<file path="src/rtl/riscv_pkg.sv">
// Shared core definitions: datapath width, bubble encoding, reset vector and
// the fetch-stage state type.
package riscv_pkg;

  localparam int XLEN = 32;

  localparam logic [XLEN-1:0] NOP_INSTR        = 32'h0000_0013;
  localparam logic [XLEN-1:0] RESET_PC_DEFAULT = 32'h0000_0000;

  typedef enum logic [1:0] {
    S_RESET,
    S_REQ,
    S_HOLD,
    S_DROP
  } fetch_state_t;

  // Instruction fetches are word aligned, so the two low bits are cleared.
  function automatic logic [XLEN-1:0] align_word(input logic [XLEN-1:0] addr);
    return {addr[XLEN-1:2], 2'b00};
  endfunction

endpackage

</file>
<file path="src/rtl/fetch_stage_if_id_reg.sv">
// IF/ID pipeline register. Flush beats load; with neither asserted it holds.
module if_id_reg #(
  parameter logic [31:0] NOP_VAL = 32'h0000_0013
) (
  input  logic        clk,
  input  logic        rst,
  input  logic        load_i,
  input  logic        flush_i,
  input  logic [31:0] instr_i,
  input  logic [31:0] pc_i,
  output logic [31:0] instr_o,
  output logic [31:0] pc_o,
  output logic        valid_o
);
  import riscv_pkg::*;

  logic [XLEN-1:0] instr_q;
  logic [XLEN-1:0] pc_q;
  logic            valid_q;

  // A flush keeps the old PC so the bubble still carries a sensible address.
  always_ff @(posedge clk or posedge rst) begin
    if (rst) begin
      instr_q <= NOP_VAL;
      pc_q    <= '0;
      valid_q <= 1'b0;
    end else if (flush_i) begin
      instr_q <= NOP_VAL;
      valid_q <= 1'b0;
    end else if (load_i) begin
      instr_q <= instr_i;
      pc_q    <= pc_i;
      valid_q <= 1'b1;
    end
  end

  assign instr_o = instr_q;
  assign pc_o    = pc_q;
  assign valid_o = valid_q;

endmodule

</file>
<file path="src/rtl/fetch_stage.sv">
// Instruction fetch: PC, imem request FSM, one-entry skid buffer for stalls,
// and redirect handling that flushes the IF/ID register.
module fetch_stage #(
  parameter logic [31:0] RESET_PC  = riscv_pkg::RESET_PC_DEFAULT,
  parameter logic [31:0] NOP_INSTR = riscv_pkg::NOP_INSTR
) (
  input  logic        clk,
  input  logic        rst,
  output logic        imem_req,
  output logic [31:0] imem_addr,
  input  logic [31:0] imem_rdata,
  input  logic        imem_valid,
  input  logic        stall,
  input  logic        redirect,
  input  logic [31:0] redirect_pc,
  output logic [31:0] Instr,
  output logic [31:0] PC_ID,
  output logic        Valid_ID
);
  import riscv_pkg::*;

  fetch_state_t    state_q, state_d;
  logic [XLEN-1:0] pc_q, pc_d;
  logic [XLEN-1:0] drop_addr_q, drop_addr_d;
  logic [XLEN-1:0] skid_instr_q, skid_instr_d;
  logic [XLEN-1:0] skid_pc_q, skid_pc_d;
  logic            ifid_load;
  logic            ifid_flush;
  logic [XLEN-1:0] ifid_instr;
  logic [XLEN-1:0] ifid_pc;
  logic [XLEN-1:0] target;

  assign target = align_word(redirect_pc);

  always_ff @(posedge clk or posedge rst) begin
    if (rst) begin
      state_q      <= S_RESET;
      pc_q         <= RESET_PC;
      drop_addr_q  <= '0;
      skid_instr_q <= NOP_INSTR;
      skid_pc_q    <= '0;
    end else begin
      state_q      <= state_d;
      pc_q         <= pc_d;
      drop_addr_q  <= drop_addr_d;
      skid_instr_q <= skid_instr_d;
      skid_pc_q    <= skid_pc_d;
    end
  end

  // An empty fetch cycle without stall loads a bubble, which is exactly a flush.
  always_comb begin
    state_d      = state_q;
    pc_d         = pc_q;
    drop_addr_d  = drop_addr_q;
    skid_instr_d = skid_instr_q;
    skid_pc_d    = skid_pc_q;
    ifid_load    = 1'b0;
    ifid_flush   = 1'b0;
    ifid_instr   = imem_rdata;
    ifid_pc      = pc_q;

    case (state_q)
      S_RESET: begin
        state_d = S_REQ;
      end

      S_REQ: begin
        if (redirect) begin
          ifid_flush = 1'b1;
          pc_d       = target;
          if (!imem_valid) begin
            drop_addr_d = pc_q;
            state_d     = S_DROP;
          end
        end else if (imem_valid) begin
          pc_d = pc_q + 32'd4;
          if (!stall) begin
            ifid_load = 1'b1;
          end else begin
            skid_instr_d = imem_rdata;
            skid_pc_d    = pc_q;
            state_d      = S_HOLD;
          end
        end else if (!stall) begin
          ifid_flush = 1'b1;
        end
      end

      S_HOLD: begin
        if (redirect) begin
          ifid_flush = 1'b1;
          pc_d       = target;
          state_d    = S_REQ;
        end else if (!stall) begin
          ifid_load  = 1'b1;
          ifid_instr = skid_instr_q;
          ifid_pc    = skid_pc_q;
          state_d    = S_REQ;
        end
      end

      S_DROP: begin
        // The old request is still in flight; its answer is thrown away.
        if (redirect) begin
          ifid_flush = 1'b1;
          pc_d       = target;
        end
        if (imem_valid) begin
          state_d = S_REQ;
        end
      end

      default: begin
        state_d = S_RESET;
      end
    endcase
  end

  assign imem_req  = (state_q == S_REQ) || (state_q == S_DROP);
  assign imem_addr = (state_q == S_DROP) ? drop_addr_q : pc_q;

  if_id_reg #(
    .NOP_VAL (NOP_INSTR)
  ) u_if_id_reg (
    .clk     (clk),
    .rst     (rst),
    .load_i  (ifid_load),
    .flush_i (ifid_flush),
    .instr_i (ifid_instr),
    .pc_i    (ifid_pc),
    .instr_o (Instr),
    .pc_o    (PC_ID),
    .valid_o (Valid_ID)
  );

endmodule

</file>
<file path="config.mk">
export PLATFORM = asap7
export DESIGN_NAME = fetch_stage
export DESIGN_NICKNAME = d
export VERILOG_FILES = /design/src/rtl/riscv_pkg.sv /design/src/rtl/fetch_stage_if_id_reg.sv /design/src/rtl/fetch_stage.sv
export SDC_FILE = /design/constraint.sdc
export NUM_CORES = 1
export LEC_CHECK = 0
export BUFFER_PORTS_ARGS = -buffer_cell BUFx2_ASAP7_75t_R
export CAP_MARGIN = 25
export CORE_UTILIZATION = 45
export CORNER = BC
export DETAILED_ROUTE_END_ITERATION = 16
export PLACE_DENSITY = 0.78
export SYNTH_ARGS = -nofsm -noshare
export SYNTH_HDL_FRONTEND = slang
export SYNTH_SLANG_ARGS = --single-unit
</file>
<file path="constraint.sdc">
# times in ps, capacitances in fF
create_clock -name clk -period 750 [get_ports clk]
set_input_delay 75 -clock clk [delete_from_list [all_inputs] [get_ports clk]]
set_output_delay 75 -clock clk [all_outputs]
set_load 0.5 [all_outputs]
</file>
==> flow_metrics.tcl, run 1 <==
set metrics [dict create \
    outcome "finished clean" \
    synthCells 1020 \
    numCtsBuffers 17 \
    synthSimpleGateAreaFrac_pct 19.7 \
    power_density_mw_per_mm2 7310 \
    clock_skew_ps 4.68 \
    ios 167 \
    worstMarginPinSlew_ps 258 \
    gr-usage-all-layers_pct 9.72 \
    critPathCaptureType "primary output" \
    cts_setup_buffers 0 \
    nFillCells 1650 \
    synth-seq-cells 191 \
    fmax_mhz 2840 \
    synth_xor_xnor_area_share_pct 0 \
    htree_levels 4 \
    cts_tree "built" \
    leakagePower_nw 81.8 \
    dr_total_vias 10600 \
    hold_path.class "in2async" \
    vias_per_cell 7.27 \
    drc 0 \
    wire_per_inst_microns 2.22 \
    drive_gt1_share_pct 31.0 \
    worst_path_max_delay_cell "DFFASRHQNx1" \
    worstPathRequired_ps 675 \
    placedCellCount 1421 \
    syn_to_final_growth_pct 16.3 \
    synth_compound_area_share_pct 23.5 \
    die_area_sq_um 406 \
    die_w_microns 20.2 \
    cts_root_buf "BUFx4" \
    grt_pass1_vias 9763 \
    grt_setup_unrepaired "false" \
    cp-start-kind "flop" \
    clk_pin_slew_ps 16 \
    crit_chain "NOR2x1 > BUFx3 > AND2x2 > AOI21x1 > BUFx2" \
    num_rows 66 \
    final_cell_area_sq_um 173 \
    cp_slowest_stage_delay_ps 72 \
    crit_type "reg2out" \
    firstDrtPassIters 4 \
    synth_flop_cell "DFFASRHQNx1" \
    cts_sinks 191 \
    r2r-start "state_q[1]" \
    grt_max_degree 125 \
    drtAntennaViolNets 0 \
    layoutNonFillerInstCount 1454 \
    final_net_count 1378 \
    place_area_sq_um 167 \
    finalCritPeriodShare_pct 47.0 \
    hold_violations 0 \
    layout_min_cycle_time_ps 352 \
    layout_common_cells "DFFASRHQNx1, TIEHIx1, BUFx2" \
    grt_first_pass_wirelength_microns 5090 \
    tns_ps 0 \
    peakVddDrop_mv 2.73 \
    async_reset_ff_share_pct 100 \
    synth_comb_area_leader "compound AO/OA/AOI/OAI gates" \
    fin_util_pct 53.5 \
    clk_path_buf_depth 2 \
    yosysUniqueCellTypes 36 \
    cap_violations 0 \
    critPathBufInv 2 \
    core-area_sq_um 322 \
    setup_viol 0 \
    yosys.area_share.adder_pct 0 \
    ys_seq_area_share_pct 48.8 \
    yosysWarnings 1 \
    cts_resized 0 \
    drt_first_iter_violations 240 \
    clock_latency_ps 65 \
    relSlewSlack_pct 19.3 \
    io_buffers 162 \
    die_h_microns 20.2 \
    crit_start "state_q[1]" \
    gr-total-overflow 0 \
    routed_wl_microns 3230 \
    arrival_ps 277 \
    slew_viol_final 0 \
    initial_utilization_pct 46.0 \
    antenna_cells 0 \
    path_delay_family "flip-flops" \
    place_congestion 0.565 \
    dp_hpwl_microns 2190 \
    critPathMaxFanout 48 \
    synth.avg_cell_area_sq_um 0.146 \
    holdBufCountCts 0 \
    syn_area_sq_um 148 \
]
[cells in the mapped netlist (4+ instances only)]
cell type,count,share of area [%]
BUFx2,81,4.0
DFFASRHQNx1,191,49
INVx1,98,2.9
AND2x2,64,3.8
OA211x2,40,3.1
AND4x1,5,0.34
OR3x1,51,3.0
BUFx3,9,0.53
AOI22x1,4,0.39
AND3x1,24,1.4
OAI21x1,10,0.79
OR2x2,8,0.47
NOR2x1,72,4.2
AO22x1,36,3.2
OAI22x1,35,3.4
AO21x1,60,3.5
OA21x2,76,5.2
OR4x1,12,0.83
NAND2x1,76,4.5
AOI21x1,37,2.9
[layout make-up]
class / instances / area, sq um / area share, %
Inverter: 99 / 4.39 / 2.54
Sequential cell: 191 / 72.4 / 41.9
Tap cell: 132 / 3.85 / 2.23
Clock buffer: 20 / 3.89 / 2.26
Tie cell: 193 / 8.44 / 4.89
Clock inverter: 12 / 1.60 / 0.929
Multi-Input combinational cell: 633 / 64.3 / 37.2
Timing Repair Buffer: 174 / 13.7 / 7.96
[registers in the layout (all words and copies together) (netlist names)]
register             cells
state_q                  2
u_if_id_reg.valid_o      1
u_if_id_reg.instr_o     32
skid_pc_q               32
pc_q                    30
skid_instr_q            32
u_if_id_reg.pc_o        32
drop_addr_q             30
[path summary, 6_finish.rpt]
path	to	slack, ps	cells after the start
hold reg to reg	u_if_id_reg.pc_o[0]	38	1
max in group asynchronous	skid_pc_q[11]	559	4
hold / removal	u_if_id_reg.instr_o[5]	19	2
setup / recovery	imem_addr[18]	398	5
min in group clk	skid_instr_q[28]	22	2
setup reg to reg	skid_instr_q[7]	399	5
[per-layer routing]
| metal | routed length, microns | global-route usage, % |
|---|---|---|
| M2 | 1160 | 22.8 |
| M4 | 315 | 2.03 |
| M7 | 0 | 0 |
| M3 | 1590 | 19.3 |
| M6 | 0 | 0 |
| M5 | 162 | 3.69 |
[report_power, final]
group          switching [mW]  internal, mW
Sequential             0.0988         0.483
Combinational           0.167         0.201
Clock                   0.155         0.156
[through the flow]
step / hold slack (ps) / worst slack (ps) / power (mW)
final: 19.0 / 398 / 1.26
after global placement: 38.5 / 364 / 0.949
after CTS: 18.4 / 401 / 1.26
after global routing: 15.9 / 388 / 1.30
after detailed placement: 38.9 / 392 / 0.957
after floorplan: 37.4 / 175 / 0.871
[cell families after synthesis]
kind of cell           count (synthesis)
buffers and inverters                194
and+or+nand+nor                      326
AOI/OAI and AO/OA                    307
DFF                                  191
other                                  2
Note: power is estimated with default switching activity, not from simulation.
==> run 2: changes to the inputs <==
- clock period: 750 -> 345 ps (I/O delays scaled with it)
==> run 2 against run 1 <==
Clock power grew 120%. Routed wire length rose by 3.9%. Count of clock-buffer cells in the layout up 2. Sequential share of layout area shrank 1.5 points. Via count increased by 5.2%. Worst hold slack lost 14 ps. Sequential cell count did not move. Global-route usage rose by 0.36 points. Setup slack got worse by 350 ps. Critical path type unchanged. Largest cell class unchanged. Power rose by 120%. Cell area up 3.7%. Register-to-register slack got worse by 330 ps.
==> flow_metrics.tcl, run 2 (synthesized netlist as in run 1, its figures left out) <==
set metrics [dict create \
    initial_utilization_pct 46.0 \
    drtAntennaViolNets 0 \
    leakagePower_nw 86.0 \
    grt_max_degree 71 \
    tns_ps 0 \
    final_net_count 1479 \
    crit_chain "NOR2x1 > BUFx3 > AND2x2 > AOI21x1 > BUFx2" \
    drc 0 \
    worst_path_max_delay_cell "DFFASRHQNx1" \
    power_switching_mw 0.896 \
    cts_resized 0 \
    numCtsBuffers 17 \
    cp_slowest_stage_delay_ps 72 \
    arrival_ps 266 \
    crit_type "reg2out" \
    fin_util_pct 55.5 \
    fmax_mhz 3320 \
    layout_common_cells "BUFx2, DFFASRHQNx1, TIEHIx1" \
    htree_levels 4 \
    cts_tree "built" \
    gr-usage-all-layers_pct 10.1 \
    antenna_cells 0 \
    ios 167 \
    cts_sinks 191 \
    gr-total-overflow 0 \
    final_common_cell "BUFx2" \
    multi_input_area_sq_um 64.3 \
    combPwrFrac_pct 29.8 \
    grt_pass1_vias 10200 \
    p_seq_share_pct 45.9 \
    grt_first_pass_wirelength_microns 5280 \
    clk_path_buf_depth 2 \
    drive_gt1_share_pct 35.8 \
    power_density_mw_per_mm2 15400 \
    die_h_microns 20.2 \
    finalWorstSetupSlack_ps 44.2 \
    hold_violations 0 \
    vias_per_cell 7.16 \
    m4_length_microns 367 \
    dp_hpwl_microns 2280 \
    worstMarginPinSlew_ps 171 \
    switching_share_pct 32.5 \
    finalCritPeriodShare_pct 87.2 \
    slew_viol_final 0 \
    place_area_sq_um 168 \
    layout_min_cycle_time_ps 301 \
    relSlewSlack_pct 46.5 \
    cts_root_buf "BUFx4" \
    critPathMaxFanout 48 \
    num_rows 66 \
    cp-start-kind "flop" \
    grt_setup_unrepaired "false" \
    io_buffers 162 \
    dr_wl_m3_microns 1690 \
    routed_wl_microns 3360 \
    hold_path.class "in2reg" \
    regArea_sq_um 72.4 \
    critPathBufInv 2 \
    drt-m2-wl_microns 1170 \
    drt_first_iter_violations 246 \
    wire_per_inst_microns 2.16 \
    dp_slack_ps 80.3 \
    setup_viol 0 \
    cap_violations 0 \
    outcome "finished clean" \
    worstPathRequired_ps 311 \
    nFillCells 1591 \
    die_w_microns 20.2 \
    p_int_mw 1.86 \
    clk_pin_slew_ps 14 \
    clock_latency_ps 67 \
    dr_total_vias 11100 \
    firstDrtPassIters 4 \
    place_congestion 0.575 \
    syn_to_final_growth_pct 20.6 \
    clock_skew_ps 6.33 \
    p_clk_share_pct 24.3 \
    core-area_sq_um 322 \
    path_delay_family "flip-flops" \
    peakVddDrop_mv 5.21 \
    final_cell_area_sq_um 179 \
    critPathCaptureType "primary output" \
    die_area_sq_um 406 \
]
[run 2: worst min-delay path: stages]
cell,delay (ps)
BUFx2,10
BUFx2,12
INVx1,6
OAI21x1,6
AO21x1,13
[run 2: final timing paths]
check	slack (ps)	cells past startpoint	start	to
max	44	5	state_q[1]	imem_addr[18]
min	5	5	redirect_pc[11]	pc_q[11]
min reg2reg	38	1	skid_pc_q[0]	u_if_id_reg.pc_o[0]
max reg2reg	73	5	pc_q[7]	pc_q[30]
min in group asynchronous	7	4	rst	u_if_id_reg.pc_o[23]
max in group asynchronous	238	5	rst	u_if_id_reg.pc_o[5]
[run 2: power groups by stage]
stage / Clock (mW) / Combinational, mW / Sequential, mW
final: 0.671 / 0.822 / 1.26
after global routing: 0.699 / 0.865 / 1.28
after CTS: 0.677 / 0.824 / 1.26
after detailed placement: 0 / 0.798 / 1.28
after global placement: 0 / 0.790 / 1.28
after floorplan: 0 / 0.659 / 1.23
[run 2: area by class of cell]
type                    instances  area share, %
tie cells                     193           4.71
clock inverters                 8          0.358
clock buffers                  22           2.41
repair buffers                275           11.6
multi-input cells             633           35.9
well taps                     132           2.15
flip-flops and latches        191           40.4
inverters                      99           2.46
[run 2: routing by layer]
metal / global-route usage, % / share of wire [%] / vias up
M4: 2.61 / 11 / 134
M7: 0 / 0 / -
M6: 0 / 0 / 0
M1: - / - / 4026
M3: 20.7 / 50 / 814
M5: 2.92 / 3.8 / 0
M2: 23.2 / 35 / 6148
[run 2: stage by stage]
| stage | cells | hold WS (ps) | power [mW] |
|---|---|---|---|
| 2_1_floorplan | 1211 | 35.5 | 1.89 |
| 3_3_place_gp | 1435 | 38.5 | 2.07 |
| 3_5_place_dp | 1435 | 39.0 | 2.08 |
| 4_1_cts | 1552 | 0.0106 | 2.77 |
| 5_1_grt | 1553 | 1.96 | 2.84 |
| 6_report | 1553 | 5.38 | 2.76 |
[run 2: repair_timing]
| action | CTS | global route |
|---|---|---|
| endpoints found under the setup margin | 0 | 0 |
| setup buffers | 0 | 0 |
| hold buffers | 87 | 1 |
| endpoints found under the hold margin | 96 | 1 |
==> run 3: changes to the inputs <==
- CORE_MARGIN: not set -> 2
- clock period: 345 -> 330 ps (I/O delays scaled with it)
==> run 3 against run 2 <==
Via count rose by 0.21%. Non-clock buffer count rose by 5. Sequential power rose by 4%. Combinational power rose by 7.9%. Register-to-register slack got worse by 63 ps. Power rose by 5.3%. Cell area rose by 0.41%. Setup slack got worse by 43 ps. First-iteration DRC count rose by 17%. Sequential share of layout area fell by 0.16 points. Cell count rose by 0.45%. Routed wire length rose by 6.8%. Critical endpoint unchanged.
==> flow_metrics.tcl, run 3 (synthesized netlist as in run 1, its figures left out) <==
set metrics [dict create \
    outcome "finished clean" \
    cts_root_buf "BUFx4" \
    drc 0 \
    clk_pin_slew_ps 13 \
    tns_ps 0 \
    crit_chain "NOR2x2 > BUFx6f > AND2x2 > AOI21x1 > BUFx2" \
    hold_path.class "in2reg" \
    slew_viol_final 0 \
    critPathCaptureType "primary output" \
    place_area_sq_um 168 \
    die_area_sq_um 491 \
    final_net_count 1484 \
    layout_min_cycle_time_ps 329 \
    wire_per_inst_microns 2.30 \
    gr-usage-all-layers_pct 8.79 \
    gr-total-overflow 0 \
    busiest_layer "M2" \
    io_buffers 162 \
    die_h_microns 22.2 \
    htree_levels 4 \
    worst_path_max_delay_cell "DFFASRHQNx1" \
    fmax_mhz 3040 \
    core-area_sq_um 322 \
    syn_to_final_growth_pct 21.1 \
    initial_utilization_pct 46.0 \
    cp-start-kind "flop" \
    critPathBufInv 2 \
    grt_first_pass_wirelength_microns 5510 \
    layout_common_cells "BUFx2, DFFASRHQNx1, TIEHIx1" \
    m4_usage_pct 2.65 \
    ios 167 \
    antenna_cells 0 \
    routed_wl_microns 3590 \
    grt_setup_unrepaired "false" \
    cap_violations 0 \
    worstMarginPinSlew_ps 191 \
    die_w_microns 22.2 \
    dp_slack_ps 36.5 \
    fin_util_pct 55.8 \
    clk_path_buf_depth 2 \
    dr_total_vias 11100 \
    firstDrtPassIters 4 \
    path_delay_family "flip-flops" \
    cp_slowest_stage_delay_ps 74 \
    vias_per_cell 7.14 \
    cts_sinks 191 \
    numCtsBuffers 17 \
    crit_type "reg2out" \
    cts_tree "built" \
    final_common_cell "BUFx2" \
    grt_max_degree 69 \
    drtAntennaViolNets 0 \
    critPathMaxFanout 36 \
    place_congestion 0.581 \
    use_m3_pct 17.7 \
    drt_first_iter_violations 288 \
    clock_skew_ps 4.08 \
    dp_hpwl_microns 2500 \
    peakVddDrop_mv 4.63 \
    setup_viol 0 \
    num_rows 66 \
    arrival_ps 296 \
    relSlewSlack_pct 40.5 \
    power_density_mw_per_mm2 16200 \
    hold_violations 0 \
    final_cell_area_sq_um 180 \
    worstPathRequired_ps 297 \
    grt_util_m2_pct 19.3 \
    drive_gt1_share_pct 36.2 \
    finalWorstSetupSlack_ps 1.45 \
    grt_pass1_vias 10200 \
    finalPower_mw 2.90 \
    finalCritPeriodShare_pct 99.6 \
    leakagePower_nw 86.6 \
    clock_latency_ps 64 \
]
## run 3: per-stage QoR
stage / cells / hold slack, ps
3_5_place_dp: 1438 / 39.0
3_3_place_gp: 1438 / 38.5
6_report: 1560 / 4.65
2_1_floorplan: 1211 / 34.0
5_1_grt: 1560 / 1.02
4_1_cts: 1557 / 1.15
## run 3: what timing repair did
item / 4_1_cts / 5_1_grt
endpoints found under the setup margin: 0 / 18
endpoints found under the hold margin: 82 / 9
hold buffers: 87 / 1
setup buffers: 0 / 2
resized for setup: 0 / 1
## run 3: power breakdown
part / leakage [nW] / switching (mW) / internal, mW
logic: 59.7 / 0.410 / 0.477
clock network: 4.58 / 0.324 / 0.381
registers: 22.3 / 0.214 / 1.10
## run 3: worst paths after layout
| kind | depth (start not counted) | to | from | slack, ps |
|---|---|---|---|---|
| min in group asynchronous | 4 | u_if_id_reg.pc_o[12] | rst | 6 |
| setup / recovery | 5 | imem_addr[18] | state_q[0] | 1 |
| hold / removal | 4 | state_q[1] | imem_valid | 5 |
| hold reg to reg | 1 | u_if_id_reg.pc_o[1] | skid_pc_q[1] | 38 |
| setup reg to reg | 7 | u_if_id_reg.instr_o[20] | state_q[0] | 10 |
| max in group asynchronous | 5 | skid_pc_q[9] | rst | 195 |
## run 3: layout make-up
type                            count  area [sq um]
Clock buffer                       25          4.48
Fill cell                        1596           143
Sequential cell                   191          72.4
Inverter                           99          4.40
Clock inverter                      7         0.598
Timing Repair Buffer              280          21.3
Tie cell                          193          8.44
Tap cell                          132          3.85
Multi-Input combinational cell    633          64.3
## run 3: worst reg2reg max path: cells and delay by family, from the launching register on
family | cells | stage delay (ps)
AOI/OAI and AO/OA | 2 | 65
buffers and inverters | 3 | 73
DFF | 1 | 74
and+or+nand+nor | 2 | 102
## run 3: metal layers
layer / vias to the layer above / wire length, microns / share of wire [%]
M1: 4038 / - / -
M2: 6122 / 1240 / 35
M3: 834 / 1750 / 49
M4: 149 / 396 / 11
M5: 2 / 197 / 5.5
M6: 0 / 0 / 0
M7: - / 0 / 0
